**src/rtl/mastermind_pkg.sv**
```systemverilog
// Shared types and widths for the mastermind guesser and scorer.
package mastermind_pkg;

    localparam int PEG_W    = 3;
    localparam int NUM_PEGS = 4;
    localparam int CODE_W   = 12;
    localparam int FB_W     = 3;

    typedef enum logic [2:0] {
        S_IDLE,
        S_SEARCH,
        S_PRESENT,
        S_SOLVED,
        S_FAILED
    } solver_state_t;

    typedef struct packed {
        logic [FB_W-1:0] red;
        logic [FB_W-1:0] white;
    } fb_t;

    typedef struct packed {
        logic [CODE_W-1:0] guess;
        fb_t               fb;
    } hist_entry_t;

endpackage

```
**src/rtl/mastermind_if.sv**
```systemverilog
// Guess/feedback handshake between the codebreaker (master) and the scoring side (slave).
interface mastermind_if;
    import mastermind_pkg::*;

    logic [CODE_W-1:0] guess;
    logic              guess_valid;
    logic              fb_valid;
    logic [FB_W-1:0]   red;
    logic [FB_W-1:0]   white;

    modport master (output guess, output guess_valid,
                    input fb_valid, input red, input white);
    modport slave  (input guess, input guess_valid,
                    output fb_valid, output red, output white);
endinterface

```
**src/rtl/mastermind_scorer.sv**
```systemverilog
// Combinational red/white scorer for two 4-peg codes; usable on either side of the game.
module mastermind_scorer
    import mastermind_pkg::*;
(
    input  logic [CODE_W-1:0] a,
    input  logic [CODE_W-1:0] b,
    output logic [FB_W-1:0]   red,
    output logic [FB_W-1:0]   white
);
    logic [2:0] na [8];
    logic [2:0] nb [8];
    logic [2:0] red_cnt;
    logic [2:0] common;

    // Positional matches, per-colour counts, and colour overlap.
    always_comb begin
        red_cnt = 3'd0;
        common  = 3'd0;
        for (int c = 0; c < 8; c++) begin
            na[c] = 3'd0;
            nb[c] = 3'd0;
        end
        for (int p = 0; p < NUM_PEGS; p++) begin
            if (a[p*PEG_W +: PEG_W] == b[p*PEG_W +: PEG_W])
                red_cnt = red_cnt + 3'd1;
            for (int c = 0; c < 8; c++) begin
                if (a[p*PEG_W +: PEG_W] == 3'(c)) na[c] = na[c] + 3'd1;
                if (b[p*PEG_W +: PEG_W] == 3'(c)) nb[c] = nb[c] + 3'd1;
            end
        end
        for (int c = 0; c < 8; c++)
            common = common + ((na[c] < nb[c]) ? na[c] : nb[c]);
    end

    assign red   = red_cnt;
    assign white = common - red_cnt;

endmodule

```
**src/rtl/mastermind_solver.sv**
```systemverilog
// Automatic codebreaker: proposes the next candidate (ascending, wrapping) that is
// consistent with every recorded guess/feedback pair.
// Optional feature macro: SOLVER_STATS_EN builds the search_cycles counter.
//
//  state     | meaning
//  ----------+-----------------------------------------------------------
//  S_IDLE    | after reset, waiting for start
//  S_SEARCH  | testing cand against one history entry per cycle
//  S_PRESENT | cand on the guess bus, waiting for feedback
//  S_SOLVED  | last feedback was red=4
//  S_FAILED  | guess budget spent, or no candidate fits (err_inconsistent)
module mastermind_solver
    import mastermind_pkg::*;
#(
    parameter int                MAX_GUESSES = 10,
    parameter logic [CODE_W-1:0] FIRST_GUESS = 12'o0011
)(
    input  logic                 clk,
    input  logic                 reset,
    input  logic                 start,
    mastermind_if.master         bus,
    output logic [3:0]           guess_count,
    output logic                 busy,
    output logic                 solved,
    output logic                 failed,
    output logic                 err_inconsistent,
    output logic [15:0]          search_cycles
);
    solver_state_t     state;
    logic [CODE_W-1:0] cand;
    logic [12:0]       tried;
    logic [3:0]        idx;
    logic [3:0]        hist_cnt;
    hist_entry_t       hist [MAX_GUESSES];
    hist_entry_t       sel;
    logic [FB_W-1:0]   sc_red;
    logic [FB_W-1:0]   sc_white;
    logic              fb_match;
    logic              last_idx;
    logic [3:0]        count_next;
    logic              can_start;

    // Select the history entry currently being checked.
    always_comb begin
        sel = '0;
        for (int i = 0; i < MAX_GUESSES; i++)
            if (idx == 4'(i)) sel = hist[i];
    end

    mastermind_scorer u_scorer (
        .a     (cand),
        .b     (sel.guess),
        .red   (sc_red),
        .white (sc_white)
    );

    assign fb_match   = (sc_red == sel.fb.red) && (sc_white == sel.fb.white);
    assign last_idx   = (idx == hist_cnt - 4'd1);
    assign count_next = guess_count + 4'd1;
    assign can_start  = (state == S_IDLE) || (state == S_SOLVED) || (state == S_FAILED);

    assign busy   = (state == S_SEARCH) || (state == S_PRESENT);
    assign solved = (state == S_SOLVED);
    assign failed = (state == S_FAILED);

    // Game FSM: candidate search, guess presentation and history capture.
    always_ff @(posedge clk) begin
        if (reset) begin
            state            <= S_IDLE;
            cand             <= '0;
            tried            <= '0;
            idx              <= '0;
            hist_cnt         <= '0;
            guess_count      <= '0;
            err_inconsistent <= 1'b0;
            bus.guess        <= '0;
            bus.guess_valid  <= 1'b0;
            for (int i = 0; i < MAX_GUESSES; i++) hist[i] <= '0;
        end else begin
            case (state)
                S_IDLE, S_SOLVED, S_FAILED: begin
                    if (start) begin
                        state            <= S_SEARCH;
                        cand             <= FIRST_GUESS;
                        hist_cnt         <= '0;
                        idx              <= '0;
                        tried            <= '0;
                        guess_count      <= '0;
                        err_inconsistent <= 1'b0;
                    end
                end
                S_SEARCH: begin
                    if (tried[12]) begin
                        state            <= S_FAILED;
                        err_inconsistent <= 1'b1;
                    end else if (hist_cnt == 4'd0) begin
                        state           <= S_PRESENT;
                        bus.guess       <= cand;
                        bus.guess_valid <= 1'b1;
                    end else if (!fb_match) begin
                        cand  <= cand + 12'd1;
                        tried <= tried + 13'd1;
                        idx   <= '0;
                        // The last untried code just failed: the history is unsatisfiable.
                        if (tried == 13'd4095) begin
                            state            <= S_FAILED;
                            err_inconsistent <= 1'b1;
                        end
                    end else if (last_idx) begin
                        state           <= S_PRESENT;
                        bus.guess       <= cand;
                        bus.guess_valid <= 1'b1;
                    end else begin
                        idx <= idx + 4'd1;
                    end
                end
                S_PRESENT: begin
                    if (bus.fb_valid) begin
                        for (int i = 0; i < MAX_GUESSES; i++)
                            if (hist_cnt == 4'(i))
                                hist[i] <= '{guess: cand, fb: '{red: bus.red, white: bus.white}};
                        hist_cnt        <= hist_cnt + 4'd1;
                        guess_count     <= count_next;
                        bus.guess_valid <= 1'b0;
                        if (bus.red == 3'd4) begin
                            state <= S_SOLVED;
                        end else if (count_next == 4'(MAX_GUESSES)) begin
                            state            <= S_FAILED;
                            err_inconsistent <= 1'b0;
                        end else begin
                            state <= S_SEARCH;
                            cand  <= cand + 12'd1;
                            tried <= tried + 13'd1;
                            idx   <= '0;
                        end
                    end
                end
                default: state <= S_IDLE;
            endcase
        end
    end

`ifdef SOLVER_STATS_EN
    logic [15:0] stat_q;

    // Saturating count of SEARCH cycles in the current game.
    always_ff @(posedge clk) begin
        if (reset)
            stat_q <= '0;
        else if (start && can_start)
            stat_q <= '0;
        else if ((state == S_SEARCH) && (stat_q != 16'hFFFF))
            stat_q <= stat_q + 16'd1;
    end

    assign search_cycles = stat_q;
`else
    assign search_cycles = 16'd0;
`endif

endmodule

```
**src/flat_wrapper.sv**
```systemverilog
// flat-port wrapper written by rule: the top's interface ports become plain ports
module mastermind_solver_flat import mastermind_pkg::*;
#(
    parameter int                MAX_GUESSES = 10,
    parameter logic [CODE_W-1:0] FIRST_GUESS = 12'o0011
)
  (clk, reset, start, guess_count, busy, solved, failed, err_inconsistent, search_cycles, bus_guess, bus_guess_valid, bus_fb_valid, bus_red, bus_white);
  mastermind_if bus_i ();
  input  logic clk;
  input  logic reset;
  input  logic start;
  output logic [3:0] guess_count;
  output logic busy;
  output logic solved;
  output logic failed;
  output logic err_inconsistent;
  output logic [15:0] search_cycles;
  output wire logic [$bits(bus_i.guess)-1:0] bus_guess;
  output wire logic [$bits(bus_i.guess_valid)-1:0] bus_guess_valid;
  input wire logic [$bits(bus_i.fb_valid)-1:0] bus_fb_valid;
  input wire logic [$bits(bus_i.red)-1:0] bus_red;
  input wire logic [$bits(bus_i.white)-1:0] bus_white;
  assign bus_guess = bus_i.guess;
  assign bus_guess_valid = bus_i.guess_valid;
  assign bus_i.fb_valid = bus_fb_valid;
  assign bus_i.red = bus_red;
  assign bus_i.white = bus_white;
  mastermind_solver #(.MAX_GUESSES(MAX_GUESSES), .FIRST_GUESS(FIRST_GUESS)) u_core (.clk(clk), .reset(reset), .start(start), .bus(bus_i), .guess_count(guess_count), .busy(busy), .solved(solved), .failed(failed), .err_inconsistent(err_inconsistent), .search_cycles(search_cycles));
endmodule
```
**config.mk**
```make
export PLATFORM = asap7
export DESIGN_NAME = mastermind_solver_flat
export DESIGN_NICKNAME = d
export VERILOG_FILES = /design/src/rtl/mastermind_pkg.sv /design/src/rtl/mastermind_if.sv /design/src/rtl/mastermind_scorer.sv /design/src/rtl/mastermind_solver.sv /design/src/flat_wrapper.sv
export SDC_FILE = /design/constraint.sdc
export NUM_CORES = 1
export LEC_CHECK = 0
export ABC_CLOCK_PERIOD_IN_PS = 1400
export BUFFER_PORTS_ARGS = -buffer_cell BUFx3_ASAP7_75t_R
export CORE_ASPECT_RATIO = 0.5
export CORE_UTILIZATION = 40
export CORNER = BC
export DETAILED_ROUTE_END_ITERATION = 16
export PLACE_DENSITY = 0.55
export RECOVER_POWER = 50
export SLEW_MARGIN = 5
export SYNTH_ARGS = -nofsm -noshare
export SYNTH_HDL_FRONTEND = slang
export SYNTH_SLANG_ARGS = --single-unit
```
**constraint.sdc**
```tcl
# times in ps, capacitances in fF
create_clock -name clk -period 1400 [get_ports clk]
set_input_delay 70 -clock clk [delete_from_list [all_inputs] [get_ports clk]]
set_output_delay 70 -clock clk [all_outputs]
set_load 1 [all_outputs]
```
**asap7_excerpts/config.mk**
```make
# From asap7/config.mk (excerpt)
# A value set with ?= is a default, which the design's own settings replace.
export DONT_USE_CELLS          = *x1p*_ASAP7* *xp*_ASAP7*
export DONT_USE_CELLS          += SDF* ICG*
export PLACE_DENSITY ?= 0.60
export MIN_ROUTING_LAYER       ?= M2
export MIN_CLK_ROUTING_LAYER   ?= M4
export MAX_ROUTING_LAYER       ?= M7
```
**asap7_excerpts/tech.lef**
```lef
# From asap7/lef/asap7_tech_1x_201209.lef (excerpt)
LAYER M1
  TYPE ROUTING ;
  DIRECTION VERTICAL ;
  PITCH 0.036 ;
  WIDTH 0.018 ;
END M1
LAYER M2
  TYPE ROUTING ;
  DIRECTION HORIZONTAL ;
  WIDTH 0.018 ;
  PITCH 0.045 0.036 ;
END M2
LAYER M3
  TYPE ROUTING ;
  DIRECTION VERTICAL ;
  PITCH 0.036 ;
  WIDTH 0.018 ;
END M3
LAYER M4
  TYPE ROUTING ;
  DIRECTION HORIZONTAL ;
  PITCH 0.048 ;
  WIDTH 0.024 ;
END M4
LAYER M5
  TYPE ROUTING ;
  DIRECTION VERTICAL ;
  PITCH 0.048 ;
  WIDTH 0.024 ;
END M5
LAYER M6
  TYPE ROUTING ;
  DIRECTION HORIZONTAL ;
  PITCH 0.064 ;
  WIDTH 0.032 ;
END M6
LAYER M7
  TYPE ROUTING ;
  DIRECTION VERTICAL ;
  PITCH 0.064 ;
  WIDTH 0.032 ;
  TYPE ROUTING ;
  DIRECTION VERTICAL ;
END M7
# From asap7/lef/asap7sc7p5t_28_R_1x_220121a.lef (excerpt)
SITE asap7sc7p5t
  CLASS CORE ;
  SIZE 0.054 BY 0.270 ;
END asap7sc7p5t
```
**asap7_excerpts/setRC.tcl**
```tcl
# From asap7/setRC.tcl (excerpt)
# kohm/um and fF/um, for estimates until the routed wires are extracted.
set_layer_rc -layer M2 -resistance 4.62311E-02 -capacitance 1.84542E-01
set_layer_rc -layer M3 -resistance 3.63251E-02 -capacitance 1.53955E-01
set_layer_rc -layer M4 -resistance 2.03083E-02 -capacitance 1.89434E-01
set_layer_rc -layer M5 -resistance 1.93005E-02 -capacitance 1.71593E-01
set_layer_rc -layer M6 -resistance 1.18619E-02 -capacitance 1.76146E-01
set_layer_rc -layer M7 -resistance 1.25311E-02 -capacitance 1.47030E-01
set_wire_rc -signal -resistance 3.23151E-02 -capacitance 1.73323E-01
set_wire_rc -clock -resistance 5.13971E-02 -capacitance 1.44549E-01
```
**asap7_excerpts/cells.lib**
```liberty
/* An excerpt, not the whole library; the values are those that the flow read. Cells: for some kinds
   of gate, the type with the most total area after synthesis of the first run. Some cells of the
   worst setup path after synthesis of the first run are included. Delay tables are given for some
   arcs of that path, cut to the rows and columns near its slews and loads. Units and nominal
   conditions, the same in each file, are given once. Everything else is left out. */
/* asap7/lib/NLDM/asap7sc7p5t_INVBUF_RVT_FF_nldm_220122.lib.gz */
library (asap7sc7p5t_INVBUF_RVT_FF_nldm_211120) {
  delay_model : table_lookup;
  capacitive_load_unit (1,ff);
  leakage_power_unit : "1pW";
  time_unit : "1ps";
  voltage_unit : "1V";
  nom_temperature : 0;
  nom_voltage : 0.77;
  operating_conditions (PVT_0P77V_0C) {
    process : 1;
    temperature : 0;
    voltage : 0.77;
  }
  lu_table_template (delay_template_7x7_x1) {
    variable_1 : input_net_transition;
    variable_2 : total_output_net_capacitance;
  }
  cell (BUFx12f_ASAP7_75t_R) {
    area : 0.26244;
    pin (Y) {
      direction : output;
      function : "A";
      timing () {
        related_pin : "A";
        timing_sense : positive_unate;
        timing_type : combinational;
        cell_fall (delay_template_7x7_x1) {
          index_1 ("10, 20, 40");
          index_2 ("11.52, 23.04");
          values ( \
            "15.603, 18.5397", \
            "18.6264, 21.5805", \
            "23.0763, 26.1282" \
          );
        }
      }
    }
    pin (A) {
      direction : input;
      capacitance : 2.60175;
      rise_capacitance : 2.60175;
      fall_capacitance : 2.59691;
    }
  }
  cell (BUFx2_ASAP7_75t_R) {
    area : 0.0729;
    leakage_power () {
      value : 86.9786;
    }
    pin (Y) {
      direction : output;
      function : "A";
    }
    pin (A) {
      direction : input;
      capacitance : 0.577042;
      rise_capacitance : 0.577042;
      fall_capacitance : 0.576706;
    }
  }
}
/* asap7/lib/NLDM/asap7sc7p5t_OA_RVT_FF_nldm_211120.lib.gz */
library (asap7sc7p5t_OA_RVT_FF_nldm_211120) {
  lu_table_template (delay_template_7x7_x1) {
    variable_1 : input_net_transition;
    variable_2 : total_output_net_capacitance;
  }
  cell (OA21x2_ASAP7_75t_R) {
    area : 0.10206;
    pin (Y) {
      direction : output;
      function : "(A1 * B) + (A2 * B)";
      timing () {
        related_pin : "A1";
        timing_sense : positive_unate;
        timing_type : combinational;
        cell_rise (delay_template_7x7_x1) {
          index_1 ("10, 20, 40");
          index_2 ("1.44, 2.88");
          values ( \
            "17.2546, 19.8084", \
            "20.0816, 22.6091", \
            "24.225, 26.8158" \
          );
        }
      }
    }
    pin (A1) {
      direction : input;
      capacitance : 0.618357;
      rise_capacitance : 0.61012;
      fall_capacitance : 0.618357;
    }
    pin (A2) {
      direction : input;
      capacitance : 0.64849;
      rise_capacitance : 0.64849;
      fall_capacitance : 0.648421;
    }
    pin (B) {
      direction : input;
      capacitance : 0.636321;
      rise_capacitance : 0.636321;
      fall_capacitance : 0.629252;
    }
  }
  cell (OAI21x1_ASAP7_75t_R) {
    area : 0.11664;
    leakage_power () {
      value : 91.5746;
    }
    pin (Y) {
      direction : output;
      function : "(!A1 * !A2) + (!B)";
    }
    pin (A1) {
      direction : input;
      capacitance : 1.23921;
      rise_capacitance : 1.23921;
      fall_capacitance : 1.22492;
    }
    pin (A2) {
      direction : input;
      capacitance : 1.07892;
      rise_capacitance : 1.07761;
      fall_capacitance : 1.07892;
    }
    pin (B) {
      direction : input;
      capacitance : 1.37889;
      rise_capacitance : 1.37827;
      fall_capacitance : 1.37889;
    }
  }
}
/* asap7/lib/NLDM/asap7sc7p5t_SIMPLE_RVT_FF_nldm_211120.lib.gz */
library (asap7sc7p5t_SIMPLE_RVT_FF_nldm_250407) {
  lu_table_template (delay_template_7x7) {
    variable_1 : input_net_transition;
    variable_2 : total_output_net_capacitance;
  }
  cell (AND2x2_ASAP7_75t_R) {
    area : 0.08748;
    pin (Y) {
      direction : output;
      function : "(A * B)";
      timing () {
        related_pin : "B";
        timing_sense : positive_unate;
        timing_type : combinational;
        cell_fall (delay_template_7x7) {
          index_1 ("5, 10");
          index_2 ("2.88, 5.76");
          values ( \
            "16.1726, 19.993", \
            "17.8149, 21.6388" \
          );
        }
      }
    }
    pin (A) {
      direction : input;
      capacitance : 0.565527;
      rise_capacitance : 0.565527;
      fall_capacitance : 0.554236;
    }
    pin (B) {
      direction : input;
      capacitance : 0.577011;
      rise_capacitance : 0.576139;
      fall_capacitance : 0.577011;
    }
  }
  cell (OR3x1_ASAP7_75t_R) {
    area : 0.08748;
    cell_leakage_power : 72.8067;
    leakage_power () {
      value : 72.8067;
    }
    pin (Y) {
      direction : output;
      function : "(A) + (B) + (C)";
    }
    pin (A) {
      direction : input;
      capacitance : 0.653695;
      rise_capacitance : 0.653695;
      fall_capacitance : 0.652467;
    }
    pin (B) {
      direction : input;
      capacitance : 0.613187;
      rise_capacitance : 0.60146;
      fall_capacitance : 0.613187;
    }
    pin (C) {
      direction : input;
      capacitance : 0.646268;
      rise_capacitance : 0.633163;
      fall_capacitance : 0.646268;
    }
  }
  cell (OR4x1_ASAP7_75t_R) {
    area : 0.10206;
    pin (Y) {
      direction : output;
      function : "(A) + (B) + (C) + (D)";
      timing () {
        related_pin : "C";
        timing_sense : positive_unate;
        timing_type : combinational;
        cell_fall (delay_template_7x7) {
          index_1 ("5, 10, 20");
          index_2 ("0.72, 1.44, 2.88");
          values ( \
            "25.011, 27.8934, 32.5978", \
            "25.9044, 28.7735, 33.4832", \
            "27.6714, 30.5369, 35.2469" \
          );
        }
      }
    }
    pin (A) {
      direction : input;
      capacitance : 0.65693;
      rise_capacitance : 0.65693;
      fall_capacitance : 0.65538;
    }
    pin (B) {
      direction : input;
      capacitance : 0.613645;
      rise_capacitance : 0.602144;
      fall_capacitance : 0.613645;
    }
    pin (C) {
      direction : input;
      capacitance : 0.612334;
      rise_capacitance : 0.599666;
      fall_capacitance : 0.612334;
    }
    pin (D) {
      direction : input;
      capacitance : 0.630443;
      rise_capacitance : 0.61667;
      fall_capacitance : 0.630443;
    }
  }
}
/* asap7/lib/NLDM/asap7sc7p5t_SEQ_RVT_FF_nldm_220123.lib */
library (asap7sc7p5t_SEQ_RVT_FF_nldm_220123) {
  cell (DFFHQNx1_ASAP7_75t_R) {
    area : 0.2916;
    leakage_power () {
      value : 150.698;
    }
    pin (QN) {
      direction : output;
      function : "IQN";
    }
    pin (CLK) {
      direction : input;
      capacitance : 0.52201;
      rise_capacitance : 0.517449;
      fall_capacitance : 0.52201;
    }
    pin (D) {
      direction : input;
      capacitance : 0.62135;
      rise_capacitance : 0.62135;
      fall_capacitance : 0.619256;
    }
    ff (IQN,IQNN) {
      clocked_on : "CLK";
      next_state : "!D";
    }
  }
}
```
# Word level (Yosys, flattened, before mapping)
# Memory sizes are Yosys's and may differ from the RTL's.
# Index checks and enable logic that the tools add are counted.
# totals
word_cells,431
reg_bits,54
inputBits,10
mem_bits_rw,180
mem_count,1
# memory_table
memory,words,width,read_ports,rd_clocked_by_memory_dff,wr,line_no,text
u_core.hist,10,18,10,0,10,mastermind_solver.sv:34,hist_entry_t hist [MAX_GUESSES];
# op_classes
eq_ne,104
n_reduce_logical,27
addsub,65
mux,205
magnitude_cmp,8
n_bitwise,11
# ops
operator,n
18-bit two-way mux,20
3-bit two-way mux,68
"3-bit by 1-bit adder with 3-bit output, second input constant",51
12-bit two-way mux,10
"3-bit equality test, second input constant",34
13-bit two-way mux,7
1-bit two-way mux,82
"3-bit by 2-bit equality test with 1-bit output, second input constant",18
4-bit two-way mux,10
13-bit case mux with 3 select lines,1
12-bit case mux with 3 select lines,1
"4-bit by 3-bit equality test with 1-bit output, second input constant",8
"3-bit by 1-bit equality test with 1-bit output, second input constant",9
3-bit logical NOT,9
3-bit < comparator,8
8-bit AND reduction,3
3-bit adder,7
"4-bit equality test, second input constant",5
3-bit equality test,6
"4-bit by 2-bit equality test with 1-bit output, second input constant",4
"2-bit inequality test, second input constant",8
4-bit case mux with 2 select lines,2
"3-bit by 2-bit inequality test with 1-bit output, second input constant",5
"13-bit by 1-bit adder with 13-bit output, second input constant",1
25 further kinds,43

# Longest topological paths before layout
# Gate-level depths: netlist of the first run.
# logic_depth
word_depth,35
depth_mapped,34
ltp_nobuf,28

# Cells and area by module
# Synthesis of the first run repeated with hierarchy kept, for this count alone.
# hier_totals
hier_cells,1543
hier_area_um2,198.098
# by_module_without_submodules
mod,seq_area_each_um2,area_per_inst_um2,instances,cells_each
mastermind_solver,68.234,164.506,1,1227
mastermind_scorer,0.000,33.592,1,316

# Worst setup path before layout of the first run
# No wires, ideal clock.
# synth_timing
path_kind,register -> register
startpoint,reg u_core.idx[1]
endpoint,reg u_core.tried[10]
setup_slack_ps,615.6
stages_incl_launch_ff,34
t_required_ps,1384.9
synth_period_minus_slack_ps,784.4
setup_time_ps,15.1
arrival_ps,769.3
path_cell_list,DFFHQNx1 > BUFx6f > AND2x4 > AND2x2 > AO32x1 > OR4x1 > BUFx3 > OR3x1 > XOR2x2 > XNOR2x2 > NAND2x1 > XNOR2x2 > XOR2x2 > OA211x2 > AO21x1 > FAx1 > INVx1 > FAx1 > INVx1 > FAx1 > AO21x1 > XNOR2x2 > XNOR2x2 > OR3x1 > OA33x2 > OA211x2 > XOR2x1 > OR5x1 > BUFx3 > OA21x2 > BUFx6f > BUFx12f > OAI22x1 > OA21x2
# synth_via
elab_chain_len,33
# synth_lines
item,line_no,text
start: declaration,mastermind_solver.sv:32,logic [3:0] idx;
start signal: assignment,mastermind_solver.sv:114,idx <= idx + 4'd1;
4-bit logical NOT,mastermind_solver.sv:47,if (idx == 4'(i)) sel = hist[i];
18-bit two-way mux (9 in a row),mastermind_solver.sv:47,
18-bit two-way mux (*),mastermind_solver.sv:47,
3-bit by 1-bit equality test with 1-bit output / 3-bit logical NOT (equally long branches),mastermind_scorer.sv:28,if (b[p*PEG_W +: PEG_W] == 3'(c)) nb[c] = nb[c] + 3'd1;
1-bit two-way mux,mastermind_scorer.sv:28,
3-bit by 1-bit adder with 3-bit output,mastermind_scorer.sv:28,
3-bit two-way mux,mastermind_scorer.sv:28,
3-bit by 1-bit adder with 3-bit output,mastermind_scorer.sv:28,
[... 3 more ...],n/a,
3-bit < comparator,mastermind_scorer.sv:32,common = common + ((na[c] < nb[c]) ? na[c] : nb[c]);
3-bit two-way mux,mastermind_scorer.sv:32,
3-bit adder (7 in a row),mastermind_scorer.sv:32,
3-bit subtractor,mastermind_scorer.sv:36,assign white = common - red_cnt;
3-bit equality test,mastermind_solver.sv:57,assign fb_match = (sc_red == sel.fb.red) && (sc_white == sel.fb.white);
1-bit logical AND (*),mastermind_solver.sv:57,
2-bit inequality test (no line) (*),n/a,
8-bit AND reduction (no line) (*),n/a,
end signal: assignment,mastermind_solver.sv:102,tried <= tried + 13'd1;
end signal: assignment,mastermind_solver.sv:133,tried <= tried + 13'd1;
end: declaration,mastermind_solver.sv:31,logic [12:0] tried;
# Mark *: on every way between the ends. The rest lies on a longest branch, timed or not.
# A chain may end at the register's enable or synchronous reset.

# Worst setup path after layout of the first run
# layout_timing
startpoint,reg u_core.idx[0]
endpoint,reg u_core.bus.guess[11] (netlist name)
# layout_via
elab_chain_len,33
# layout_lines
item,line_no
4-bit logical NOT,mastermind_solver.sv:47
18-bit two-way mux (10 in a row),mastermind_solver.sv:47
3-bit by 1-bit equality test with 1-bit output / 3-bit logical NOT (equally long branches),mastermind_scorer.sv:28
1-bit two-way mux,mastermind_scorer.sv:28
3-bit by 1-bit adder with 3-bit output,mastermind_scorer.sv:28
3-bit two-way mux,mastermind_scorer.sv:28
3-bit by 1-bit adder with 3-bit output,mastermind_scorer.sv:28
3-bit two-way mux,mastermind_scorer.sv:28
[... 2 more ...],n/a
3-bit < comparator,mastermind_scorer.sv:32
3-bit two-way mux,mastermind_scorer.sv:32
3-bit adder (7 in a row),mastermind_scorer.sv:32
3-bit subtractor,mastermind_scorer.sv:36
3-bit equality test,mastermind_solver.sv:57
1-bit logical AND,mastermind_solver.sv:57
2-bit nonzero test (no line),n/a
4-bit AND reduction (no line) (*),n/a
# Marks and branches as above.

# The excerpt's cells in the synthesized netlist of the first run
# synth_cells_by_type
cell_type,n,total_area_um2
DFFHQNx1,234,68.234
OR3x1,264,23.095
OAI21x1,193,22.512
BUFx2,136,9.914
OA21x2,81,8.267
AND2x2,43,3.762
OR4x1,24,2.449
BUFx12f,2,0.525
other types (46),765,80.977
total,1742,219.735

# Cell delays on the worst setup path before layout of the first run
# No wires, ideal clock.
# synth_path_start
path_kind,register -> register
launch_clock_arrival_ps,0.0
# synth_path_arcs
cell_type,arc,edges,in_slew_ps,fanout,load_cap_fF,cell_delay_ps
DFFHQNx1,CLK to QN,rise to fall,0.0,2,1.90,36.1
BUFx6f,A to Y,fall to fall,19.7,10,10.44,20.2
AND2x4,A to Y,fall to fall,12.5,4,2.56,16.6
AND2x2,B to Y,fall to fall,6.8,5,3.15,17.1
AO32x1,B2 to Y,fall to fall,11.9,1,0.61,22.6
OR4x1,C to Y,fall to fall,8.2,2,1.61,29.0
BUFx3,A to Y,fall to fall,14.5,10,8.46,21.8
OR3x1,C to Y,fall to fall,17.2,4,4.03,31.6
XOR2x2,B to Y,fall to rise,25.3,2,2.15,30.8
XNOR2x2,A to Y,rise to fall,11.3,1,1.08,25.5
NAND2x1,B to Y,fall to rise,7.7,3,2.73,12.7
XNOR2x2,B to Y,rise to fall,22.1,2,1.61,28.3
[... 11 more ...],n/a,n/a,n/a,n/a,n/a,n/a
XNOR2x2,B to Y,rise to fall,7.7,4,3.02,28.0
OR3x1,C to Y,fall to fall,12.5,1,0.61,20.7
OA33x2,B1 to Y,fall to fall,8.1,1,0.43,24.3
OA211x2,B to Y,fall to fall,9.4,1,1.69,27.5
XOR2x1,A to Y,fall to fall,11.9,1,0.57,17.4
OR5x1,A to Y,fall to fall,10.5,1,0.69,25.8
BUFx3,A to Y,fall to fall,11.2,6,5.50,18.2
OA21x2,A2 to Y,fall to fall,12.4,2,2.02,20.0
BUFx6f,A to Y,fall to fall,9.7,10,8.05,16.0
BUFx12f,A to Y,fall to fall,10.3,10,12.25,15.9
OAI22x1,A2 to Y,fall to rise,9.7,1,0.61,8.5
OA21x2,A1 to Y,rise to rise,19.0,1,0.62,18.4
# synth_capture
arrival_ps,769.3
t_required_ps,1384.9
setup_slack_ps,615.6

==> results of run 1 <==
registers in the layout (all words and copies together), names as in the netlist:
register / count
u_core.state: 3
u_core.cand: 12
u_core.bus.guess: 12
u_core.tried: 13
u_core.hist: 180
u_core.idx: 4
u_core.guess_count: 4
u_core.hist_cnt: 4
u_core.err_inconsistent: 1
u_core.bus.guess_valid: 1
worst min-delay path by stage:
stage	startpoint	endpoint	slack, ps
2_1_floorplan	u_core.err_inconsistent$_SDFFE_PP0P_	u_core.err_inconsistent$_SDFFE_PP0P_	39
3_3_place_gp	u_core.hist[0][170]$_SDFFCE_PN0P_	u_core.hist[0][170]$_SDFFCE_PN0P_	41
3_5_place_dp	u_core.err_inconsistent$_SDFFE_PP0P_	u_core.err_inconsistent$_SDFFE_PP0P_	41
4_1_cts	bus_white[1]	u_core.hist[0][163]$_SDFFCE_PN0P_	21
5_1_grt	bus_white[1]	u_core.hist[0][163]$_SDFFCE_PN0P_	22
6_report	bus_white[1]	u_core.hist[0][163]$_SDFFCE_PN0P_	23
cells by family after synthesis:
group	Yosys count	share of synthesized area (%)
AO/OA/AOI/OAI	506	26.8
XOR/XNOR	71	5.20
adder cells (fa/ha/maj)	25	1.92
buffers and inverters	263	8.08
flip-flops	234	31.1
other	1	0.0199
AND/OR/NAND/NOR	642	26.9
cell type report:
type,count,area [sq um],area share (%)
clock buffer,21,5.02,2.28
tap,153,4.46,2.03
inverter,102,4.52,2.05
clock inverter,2,0.700,0.318
sequential,234,68.2,31.0
tie,16,0.700,0.318
timing repair buffer,37,2.97,1.35
multi-input combinational,1244,134,60.7
power groups by stage:
| stage | Combinational, mW | Clock [mW] | Sequential (mW) |
|---|---|---|---|
| 2_1_floorplan | 0.322 | 0 | 0.293 |
| 3_3_place_gp | 0.326 | 0 | 0.309 |
| 3_5_place_dp | 0.327 | 0 | 0.309 |
| 4_1_cts | 0.328 | 0.198 | 0.300 |
| 5_1_grt | 0.339 | 0.205 | 0.301 |
| 6_report | 0.325 | 0.196 | 0.300 |
cell usage in the layout (no fill, tap or decap), drive strengths merged, types with 16 or more instances in the layout:
| cell | count |
|---|---|
| NOR2 | 51 |
| OAI22 | 18 |
| TIELO | 16 |
| DFFHQN | 234 |
| BUF | 58 |
| OA211 | 45 |
| XNOR2 | 59 |
| OR3 | 266 |
| AO21 | 75 |
| AND4 | 28 |
| OR4 | 24 |
| OAI21 | 193 |
| INV | 102 |
| OA21 | 81 |
| NAND2 | 86 |
| OR2 | 42 |
| AND2 | 44 |
| AND3 | 67 |
| AOI21 | 28 |
through the flow:
step / worst slack (ps) / hold slack (ps)
final: 366 / 23.4
after global routing: 335 / 21.6
after CTS: 383 / 20.9
after detailed placement: 388 / 41.2
after global placement: 400 / 41.4
after floorplan: 616 / 39.1
worst max-delay path, delay by kind of cell, from the launching register on:
family          cells  cell delay (ps)
flops               1              111
buf+inv             3              106
fa+ha+maj           3              106
simple gates        7              232
compound gates      8              246
xor+xnor            7              174
layer usage:
| metal | wire length (microns) | up-vias | global-route usage, % |
|---|---|---|---|
| M7 | 0 | - | 0 |
| M2 | 2600 | 9370 | 27.8 |
| M1 | - | 5945 | - |
| M6 | 0 | 0 | 0 |
| M3 | 2670 | 928 | 19.8 |
| M5 | 70 | 0 | 0.982 |
| M4 | 533 | 68 | 2.43 |
==> implementation parameters, run 1 <==
Parameter                              Value

Status
  Status    complete, no violations

GRT
  Gr ovfl total    0
  First-pass GRT wire length    8460 microns
  Tot GR Track Use    a little over a tenth
  Number of global-route vias before repair    around 14,000
  Pin count of the biggest net entering global routing    119

Synthesis
  Total standard cell area after synthesis    between 200 and 250 sq um
  Synth warn    2
  Leading register cell type out of synthesis    DFFHQNx1_ASAP7_75t_R
  Number of synthesized register bits    about 230
  Library cells used by synthesis    between 50 and 60
  Count leader, synth    OR3x1_ASAP7_75t_R
  Synthesized area per cell    0.126 sq um
  Gate Count Post-Synth    ~1,700
  Sequential cell area fraction in the yosys report    ~31%
  Fraction of registers with async set or reset after synthesis    0%
  Portion of synthesized cell area occupied by the leading cell type    ~31%
  Leading post-synthesis cells by cell area    DFFHQNx1_ASAP7_75t_R 31%, OR3x1_ASAP7_75t_R 11%, OAI21x1_ASAP7_75t_R 10%
  Post-synth top cells    264 x OR3x1_ASAP7_75t_R, 234 x DFFHQNx1_ASAP7_75t_R, 193 x OAI21x1_ASAP7_75t_R
  Post-synthesis cell type with the largest combined area    DFFHQNx1_ASAP7_75t_R

Route
  Residual DRC    0
  Final WL    between 5000 and 6000 microns
  Pre-antenna DRT Iters    4
  Routed length per placed instance    approximately 3.2 microns
  Initial DRC Count    between 400 and 500
  Number of nets with antenna violations after detailed routing    0
  Overall via count from detail_route    16,311
  Average via count per standard cell    ~9.0

STA
  Total Neg Setup Slack    0 ps
  Unrepaired setup endpoints after global routing    false
  Final number of setup-violating endpoints    0
  Max-slew violation total from the final report    0
  Post-layout min period    1034 ps
  Hold Violations, Final    0
  Rel. slew slack    23.9%
  Achievable clock frequency    967 MHz
  Clock skew    roughly 8.9 ps
  Share of the clock period used by the worst path after layout    approximately three quarters
  Pin slew with the least headroom to its limit    between 200 and 250 ps

Clock network
  Clock tree from TritonCTS    built
  Clk Latency, worst-skew pair    slightly below 70 ps
  Largest buffer count on any clock path    3
  CTS H-Tree Depth    1
  TritonCTS Buffers    14
  Clock sink count    ~230
  Post-CTS repair timing setup buffer count    0
  Count of hold-fix buffers inserted at cts    0
  Cts repair resizes    0
  CTS root buffer    BUFx8_ASAP7_75t_R
  Clock-pin slew of the registers on the worst-case setup and hold paths    approximately 17 ps

Layout
  Final Util    between 40% and 50%
  Antenna fix cells    0
  Final Cell Area    around 220 sq um
  Final nets    approximately 1,700
  Final cell count without fillers    ~1,800
  Layout overhead on the synthesized area    0.259%
  Number of fillers in the final layout    approximately 2,700
  Ratio of cells with drive above 1 in the final layout    a little under a quarter

Place
  Post-detail-place hpwl    a little under 4000 microns
  Post-placement cell area    roughly 210 sq um
  Final RePlAce weighted congestion    about 0.57
  DP Cell Count    between 1,500 and 2,000
  Number of port buffers    30

Critical path
  Worst-path maximum fanout    40
  Highest-delay cell along the critical path    DFFHQNx1_ASAP7_75t_R
  Destination of the critical timing path    u_core.bus.guess[11]$_SDFFE_PP0P_
  Most Frequent Cell on Critical Path    XNOR2x2_ASAP7_75t_R
  Crit-path max cell delay    between 100 and 150 ps
  Launching element type of the critical path    flop
  Internal reg-to-reg setup slack    366 ps
  Arrival @ worst endpoint    1087 ps
  Startpoint of the most critical register-to-register path    u_core.idx[0]$_SDFFE_PP0P_
  RR Endpoint    u_core.bus.guess[11]$_SDFFE_PP0P_
  Critical Path Start    u_core.idx[0]$_SDFFE_PP0P_
  Depth of the worst register-to-register path    28
  Setup crit end kind    flop
  Startpoint-to-endpoint class of the critical path    reg -> reg
  WP data required    between 1000 and 1500 ps

Die
  Chip height    approximately 19 microns
  Die footprint    between 600 and 700 sq um
  Core Area    between 500 and 600 sq um
  Die span in x    around 35 microns
  Num rows    61
  Boundary Pins    47
  Initial Util    40.3%

Pwr
  Total design power    821 uW
  Internal cell power    between 500 and 600 uW
  Peak VDD IR    between 1.5 and 2 mV
  PD cells    3730 nW/um^2
  Proportion of power drawn by combinational gates    39.6%
  Clock network fraction of total power    about a quarter
  Sequential share of power    36.5%
  Switching power of the nets    between 200 and 300 uW
  Net switching fraction of the power    35.8%
  Static leakage    147 nW

Hold path
  Worst Hold Class    in -> reg
  Hold Crit Depth    2

Run
  Total of max-cap violations    0
(Power assumes the default switching activity.)
==> run 2, diff against run 1 <==
- ABC_CLOCK_PERIOD_IN_PS: 1400 -> 880
- PLACE_DENSITY: 0.55 -> 0.57
- clock period: 1400 -> 880 ps (I/O delays scaled with it)
==> implementation parameters, run 2 (same netlist as run 1, synthesis figures left out) <==
Parameter                              Value

Clock network
  Clock tree from TritonCTS    built (unchanged)
  Clock-pin slew of the registers on the worst-case setup and hold paths    16 ps (was 17 ps)
  Clock sink count    234 (unchanged)
  CTS H-Tree Depth    1 (unchanged)
  CTS root buffer    BUFx8_ASAP7_75t_R (unchanged)
  TritonCTS Buffers    14 (unchanged)
  Largest buffer count on any clock path    3 (unchanged)
  Clk Latency, worst-skew pair    67 ps (was 68 ps)

Route
  Pre-antenna DRT Iters    4 (unchanged)
  Routed length per placed instance    3.16 microns (was 3.25 microns)
  Residual DRC    0 (unchanged)
  Highest routing layer actually used    M5 (unchanged)
  Total M3 wirelength after detailed routing    2640 microns (was 2670 microns)
  Final WL    5850 microns (was 5880 microns)
  Sum of M4 wire segment lengths after detailed routing    601 microns (was 533 microns)
  Routed length on M2    2540 microns (was 2600 microns)
  Initial DRC Count    471 (was 449)
  Overall via count from detail_route    16,385 (was 16,311)
  Number of nets with antenna violations after detailed routing    0 (unchanged)
  Average via count per standard cell    8.85 (was 9.02)

STA
  Final worst hold slack    10.3 ps (was 23.4 ps)
  Post-layout min period    857 ps (was 1034 ps)
  Max-slew violation total from the final report    0 (unchanged)
  Share of the clock period used by the worst path after layout    97.4% (was 73.8%)
  Unrepaired setup endpoints after global routing    false (unchanged)
  Rel. slew slack    6.06% (was 23.9%)
  Pin slew with the least headroom to its limit    301 ps (was 244 ps)
  Hold Violations, Final    0 (unchanged)
  Achievable clock frequency    1170 MHz (was 967 MHz)
  Clock skew    7.68 ps (was 8.88 ps)
  Final number of setup-violating endpoints    0 (unchanged)
  Total Neg Setup Slack    0 ps (unchanged)
  Min setup slack post-route    23.0 ps (was 366 ps)

Pwr
  Peak VDD IR    2.17 mV (was 1.86 mV)
  Net switching fraction of the power    35.7% (was 35.8%)
  Sequential share of power    34.3% (was 36.5%)
  PD cells    5980 nW/um^2 (was 3730 nW/um^2)
  Proportion of power drawn by combinational gates    41.7% (was 39.6%)
  Clock network fraction of total power    24.0% (was 23.9%)
  Total design power    1.34 mW (was 821 uW)
  Internal cell power    863 uW (was 527 uW)
  Static leakage    153 nW (was 147 nW)
  Switching power of the nets    479 uW (was 294 uW)

Die
  Num rows    61 (unchanged)
  Chip height    18.6 microns (unchanged)
  Core Area    545 sq um (unchanged)
  Die footprint    653 sq um (unchanged)
  Initial Util    40.3% (unchanged)
  Boundary Pins    47 (unchanged)
  Die span in x    35.1 microns (unchanged)

Critical path
  Internal reg-to-reg setup slack    23 ps (was 366 ps)
  Depth of the worst register-to-register path    30 (was 28)
  Worst-path maximum fanout    20 (was 40)
  WP data required    942 ps (was 1454 ps)
  Startpoint-to-endpoint class of the critical path    reg -> reg (unchanged)
  Setup crit end kind    flop (unchanged)
  Startpoint of the most critical register-to-register path    u_core.idx[2]$_SDFFE_PP0P_ (was u_core.idx[0]$_SDFFE_PP0P_)
  Launching element type of the critical path    flop (unchanged)
  Crit-path max cell delay    48 ps (was 111 ps)
  Arrival @ worst endpoint    919 ps (was 1087 ps)
  Highest-delay cell along the critical path    OR5x2_ASAP7_75t_R (was DFFHQNx1_ASAP7_75t_R)
  RR Endpoint    u_core.cand[8]$_SDFFE_PP0P_ (was u_core.bus.guess[11]$_SDFFE_PP0P_)

Run
  Total of max-cap violations    0 (unchanged)

GRT
  Pin count of the biggest net entering global routing    91 (was 119)
  Gr ovfl total    0 (unchanged)
  First-pass GRT wire length    8490 microns (was 8460 microns)
  Tot GR Track Use    10.5% (about the same)
  Number of global-route vias before repair    14,030 (was 13,743)

Layout
  Register with the most flip-flops    u_core.hist (unchanged)
  Final Cell Area    224 sq um (was 220 sq um)
  Final Util    41.1% (was 40.4%)
  Final cell count without fillers    1,851 (was 1,809)
  Most frequent cells in the layout    264 x OR3x1_ASAP7_75t_R, 234 x DFFHQNx1_ASAP7_75t_R, 193 x OAI21x1_ASAP7_75t_R (unchanged)
  Antenna fix cells    0 (unchanged)
  Number of flip-flops under the largest register name    180 (unchanged)
  Final nets    1,713 (was 1,672)
  Layout overhead on the synthesized area    2.05% (was 0.259%)
  Ratio of cells with drive above 1 in the final layout    25.8% (was 23.8%)
  Leading cell type in the layout, fill and taps excluded    OR3x1_ASAP7_75t_R (unchanged)
  Biggest registers after layout    u_core.hist: 180 flops, u_core.tried: 13 flops (unchanged)

Status
  Status    complete, no violations (unchanged)

Hold path
  Hold Crit Depth    3 (was 2)
  Capture endpoint of the worst hold path    u_core.hist[0][58]$_SDFFCE_PN0P_ (was u_core.hist[0][163]$_SDFFCE_PN0P_)
  Worst Hold Class    in -> reg (unchanged)
  Start point of the worst hold path    bus_red[1] (was bus_white[1])

Place
  Worst setup slack before clock tree synthesis    8.75 ps (was 388 ps)
  Post-placement cell area    218 sq um (was 215 sq um)
  Number of port buffers    30 (unchanged)
  Final RePlAce weighted congestion    0.600 (was 0.574)
  DP Cell Count    1,818 (was 1,786)
  Post-detail-place hpwl    3950 microns (was 3850 microns)
==> run 2: changes by cell type in the layout (fill, tap and decap cells not counted), sizes merged <==
cell / delta
BUF: +39
CKINVDC: -1
OA21: +1
INV: +3
==> run 2: what timing repair did <==
item | CTS | global route
hold endpoints to repair | 46 | 0
gates resized for setup | 0 | 2
setup buffers | 0 | 3
hold buffers | 5 | 0
endpoints found under the setup margin | 0 | 33
==> run 2: worst max-delay path by stage <==
stage	startpoint	slack [ps]	to	cells after the start
floorplan	u_core.idx[1]$_SDFFE_PP0P_	96	u_core.tried[10]$_SDFFE_PP0P_	33
global placement	u_core.idx[2]$_SDFFE_PP0P_	18	u_core.cand[2]$_SDFFE_PP0P_	29
detailed placement	u_core.idx[2]$_SDFFE_PP0P_	9	u_core.cand[2]$_SDFFE_PP0P_	29
CTS	u_core.idx[2]$_SDFFE_PP0P_	11	u_core.cand[2]$_SDFFE_PP0P_	29
global route	u_core.idx[0]$_SDFFE_PP0P_	5	u_core.bus.guess[10]$_SDFFE_PP0P_	30
finish	u_core.idx[2]$_SDFFE_PP0P_	23	u_core.cand[8]$_SDFFE_PP0P_	30
==> run 2: power groups by stage <==
stage | registers (mW) | clock network, mW | logic, mW
final | 0.461 | 0.322 | 0.559
after global routing | 0.461 | 0.335 | 0.582
after CTS | 0.461 | 0.324 | 0.553
after detailed placement | 0.474 | 0 | 0.552
after global placement | 0.475 | 0 | 0.552
after floorplan | 0.466 | 0 | 0.512
==> run 2: final cells by class <==
cell class                      count  area (sq um)
Clock inverter                      4         0.773
Inverter                          102          4.52
Timing Repair Buffer               77          6.62
Sequential cell                   234          68.2
Tie cell                           16         0.700
Fill cell                        2691           321
Tap cell                          153          4.46
Multi-Input combinational cell   1245           134
Clock buffer                       20          5.06
==> run 2: metal layers <==
metal / vias up / global-route usage, %
M6: 0 / 0
M2: 9340 / 27.8
M4: 62 / 2.28
M5: 0 / 0.939
M3: 953 / 19.9
M1: 6030 / -
M7: - / 0
==> run 2: worst max-delay path: cells and delay by family (launching register included) <==
family | cells | cell delay [ps]
compound gates | 9 | 221
simple gates | 7 | 202
xor+xnor | 7 | 178
fa+ha+maj | 3 | 104
buf+inv | 4 | 91
flops | 1 | 46
==> run 3, diff against run 2 <==
- ABC_AREA: default -> 1
==> implementation parameters, run 3 <==
Parameter                              Value

Status
  Status    complete, no violations (unchanged)

Layout
  Final nets    1,799 (was 1,713)
  Sequential standard cell area    68.3 sq um (was 68.2 sq um)
  Most frequent cells in the layout    279 x INVx1_ASAP7_75t_R, 230 x DFFHQNx1_ASAP7_75t_R, 215 x NOR2x1_ASAP7_75t_R (was 264 x OR3x1_ASAP7_75t_R, 234 x DFFHQNx1_ASAP7_75t_R, 193 x OAI21x1_ASAP7_75t_R)
  Final Cell Area    224 sq um (about the same)
  Area of the multi-input gates    127 sq um (was 134 sq um)
  Leading cell type in the layout, fill and taps excluded    INVx1_ASAP7_75t_R (was OR3x1_ASAP7_75t_R)
  Number of fillers in the final layout    2,782 (was 2,691)
  Biggest registers after layout    u_core.hist: 180 flops, u_core.tried: 13 flops (unchanged)
  Final Util    41.9% (was 41.1%)
  Number of flip-flops under the largest register name    180 (unchanged)
  Ratio of cells with drive above 1 in the final layout    18.3% (was 25.8%)
  Antenna fix cells    0 (unchanged)
  Layout overhead on the synthesized area    2.67% (was 2.05%)
  Register with the most flip-flops    u_core.hist (unchanged)

STA
  Achievable clock frequency    1190 MHz (was 1170 MHz)
  Total Neg Setup Slack    0 ps (unchanged)
  Share of the clock period used by the worst path after layout    95.8% (was 97.4%)
  Max-slew violation total from the final report    0 (unchanged)
  Pin slew with the least headroom to its limit    219 ps (was 301 ps)
  Unrepaired setup endpoints after global routing    false (unchanged)
  Clock skew    8.10 ps (was 7.68 ps)
  Hold Violations, Final    0 (unchanged)
  Post-layout min period    843 ps (was 857 ps)
  Final number of setup-violating endpoints    0 (unchanged)
  Min setup slack post-route    37.2 ps (was 23.0 ps)
  Rel. slew slack    31.5% (was 6.06%)

Route
  Initial DRC Count    344 (was 471)
  Average via count per standard cell    7.81 (was 8.85)
  Pre-antenna DRT Iters    4 (unchanged)
  Sum of M4 wire segment lengths after detailed routing    460 microns (was 601 microns)
  Overall via count from detail_route    15,105 (was 16,385)
  Routed length per placed instance    2.67 microns (was 3.16 microns)
  Number of nets with antenna violations after detailed routing    0 (unchanged)
  Total M3 wirelength after detailed routing    2350 microns (was 2640 microns)
  Routed length on M2    2300 microns (was 2540 microns)
  Final WL    5170 microns (was 5850 microns)
  Residual DRC    0 (unchanged)

Clock network
  CTS H-Tree Depth    1 (unchanged)
  Clock tree from TritonCTS    built (unchanged)
  Clk Latency, worst-skew pair    66 ps (was 67 ps)
  TritonCTS Buffers    13 (was 14)
  CTS root buffer    BUFx8_ASAP7_75t_R (unchanged)
  Largest buffer count on any clock path    3 (unchanged)
  Clock-pin slew of the registers on the worst-case setup and hold paths    14 ps (was 16 ps)
  Clock sink count    234 (unchanged)

Critical path
  Startpoint of the most critical register-to-register path    u_core.idx[2]$_SDFFE_PP0P_ (unchanged)
  Highest-delay cell along the critical path    DFFHQNx2_ASAP7_75t_R (was OR5x2_ASAP7_75t_R)
  Critical Path Start    u_core.idx[2]$_SDFFE_PP0P_ (unchanged)
  Worst-path maximum fanout    13 (was 20)
  WP data required    928 ps (was 942 ps)
  Crit-path max cell delay    62 ps (was 48 ps)
  Arrival @ worst endpoint    891 ps (was 919 ps)
  Launching element type of the critical path    flop (unchanged)
  Startpoint-to-endpoint class of the critical path    reg -> reg (unchanged)
  Most Frequent Cell on Critical Path    NOR2x1_ASAP7_75t_R
  Setup crit end kind    flop (unchanged)

Place
  Final RePlAce weighted congestion    0.577 (was 0.600)
  Worst setup slack before clock tree synthesis    25.7 ps (was 8.75 ps)
  Post-placement cell area    219 sq um (was 218 sq um)
  Post-detail-place hpwl    3640 microns (was 3950 microns)
  Number of port buffers    30 (unchanged)

Die
  Initial Util    40.8% (was 40.3%)
  Chip height    18.5 microns (was 18.6 microns)
  Num rows    60 (was 61)
  Die footprint    649 sq um (was 653 sq um)
  Die span in x    35.0 microns (was 35.1 microns)
  Boundary Pins    47 (unchanged)
  Core Area    535 sq um (was 545 sq um)

GRT
  Number of global-route vias before repair    13,170 (was 14,030)
  Gr ovfl total    0 (unchanged)
  Tot GR Track Use    9.49% (was 10.5%)
  First-pass GRT wire length    7660 microns (was 8490 microns)
  Pin count of the biggest net entering global routing    58 (was 91)

Pwr
  Net switching fraction of the power    38.5% (was 35.7%)
  Proportion of power drawn by combinational gates    45.0% (was 41.7%)
  Static leakage    147 nW (was 153 nW)
  PD cells    5980 nW/um^2 (about the same)
  Clock network fraction of total power    21.2% (was 24.0%)
  Internal cell power    824 uW (was 863 uW)
  Switching power of the nets    516 uW (was 479 uW)
  Total design power    1.34 mW (about the same)
  Peak VDD IR    2.88 mV (was 2.17 mV)
  Sequential share of power    33.8% (was 34.3%)

Synthesis
  Post-synth top cells    279 x INVx1_ASAP7_75t_R, 234 x DFFHQNx1_ASAP7_75t_R, 215 x NOR2x1_ASAP7_75t_R (was 264 x OR3x1_ASAP7_75t_R, 234 x DFFHQNx1_ASAP7_75t_R, 193 x OAI21x1_ASAP7_75t_R)
  Synth warn    2 (unchanged)
  Gate Count Post-Synth    1,800 (was 1,742)
  Total standard cell area after synthesis    218 sq um (was 220 sq um)
  Library cells used by synthesis    45 (was 54)
  Number of synthesized register bits    234 (unchanged)
  Synthesized area per cell    0.121 sq um (was 0.126 sq um)
  Portion of synthesized cell area occupied by the leading cell type    31.3% (was 31.1%)
  Fraction of registers with async set or reset after synthesis    0% (unchanged)
  Count leader, synth    INVx1_ASAP7_75t_R (was OR3x1_ASAP7_75t_R)
  Leading post-synthesis cells by cell area    DFFHQNx1_ASAP7_75t_R 31%, NOR2x1_ASAP7_75t_R 8.6%, AO32x1_ASAP7_75t_R 7.2% (was DFFHQNx1_ASAP7_75t_R 31%, OR3x1_ASAP7_75t_R 11%, OAI21x1_ASAP7_75t_R 10%)
  Sequential cell area fraction in the yosys report    31.3% (was 31.1%)
  Leading register cell type out of synthesis    DFFHQNx1_ASAP7_75t_R (unchanged)
  Post-synthesis cell type with the largest combined area    DFFHQNx1_ASAP7_75t_R (unchanged)

Hold path
  Worst Hold Class    in -> reg (unchanged)
  Start point of the worst hold path    reset (was bus_red[1])

Run
  Total of max-cap violations    0 (unchanged)
-- run 3: changes by cell type after synthesis, sizes merged, moves of 32 or more --
cell   before  now
BUF       161  124
INV       102  292
OA21       81   31
OA211      45   12
AO21       75  107
NAND3       6   63
OAI21     193   35
XNOR2      59   12
OR3       266    5
NOR2       51  223
NAND2      86  183
AOI21      28   68
AO32        9  134
XOR2       12   68
-- run 3: path summary, 6_finish.rpt --
kind                                                           to  cells past startpoint  slack, ps
worst min register to register  u_core.hist[0][134]$_SDFFCE_PN0P_                      2         43
worst min-delay path              u_core.hist_cnt[3]$_SDFFE_PP0P_                      3          5
worst max register to register        u_core.cand[3]$_SDFFE_PP0P_                     37         37
worst max-delay path                  u_core.cand[3]$_SDFFE_PP0P_                     37         37
-- run 3: kinds of logic after synthesis --
logic type                 after synthesis  synth area share (%)
buffers and inverters                  416                  10.6
and+or+nand+nor                        621                  28.8
xor gates and xnor gates                80                  5.89
DFF                                    234                  31.3
other                                    1                0.0200
adders and majority gates               20                  1.64
AOI/OAI and AO/OA                      428                  21.9
-- run 3: routing by layer --
| metal | global-route usage [%] | part of all wire (%) | vias up |
|---|---|---|---|
| M7 | 0 | 0 | - |
| M6 | 0 | 0 | 0 |
| M5 | 0.879 | 1.1 | 0 |
| M4 | 1.97 | 8.9 | 47 |
| M3 | 18.3 | 45 | 728 |
| M2 | 24.9 | 44 | 8500 |
| M1 | - | - | 5830 |
-- run 3: layout make-up --
cell class,instances,share of cell area [%]
Sequential cell,234,30.5
Clock buffer,19,1.97
Tie cell,16,0.312
Clock inverter,3,0.130
Inverter,292,5.85
Timing Repair Buffer,70,2.65
Multi-Input combinational cell,1149,56.7
Tap cell,151,1.96
-- run 3: power by group through the flow --
stage / clock [mW] / combinational, mW / sequential (mW)
2_1_floorplan: 0 / 0.551 / 0.459
3_3_place_gp: 0 / 0.607 / 0.467
3_5_place_dp: 0 / 0.608 / 0.467
4_1_cts: 0.286 / 0.610 / 0.453
5_1_grt: 0.298 / 0.631 / 0.454
6_report: 0.284 / 0.602 / 0.453
-- run 3: what timing repair did --
item	4_1_cts	5_1_grt
setup endpoints to repair	0	34
gates resized for setup	0	4
endpoints found under the hold margin	48	0
setup buffers	0	7
hold buffers	6	0
-- run 3: critical path: cells and delay by family, from the launching register on --
kind / cells / cell delay, ps
compound gates: 9 / 158
flops: 1 / 62
xor+xnor: 6 / 152
fa+ha+maj: 3 / 112
simple gates: 13 / 244
buf+inv: 6 / 82
-- run 3: metrics by stage --
stage,hold WS [ps],cells
after detailed placement,42.2,1899
after global routing,1.13,1934
after global placement,42.2,1899
after CTS,0.443,1927
after floorplan,41.2,1815
final,4.70,1934
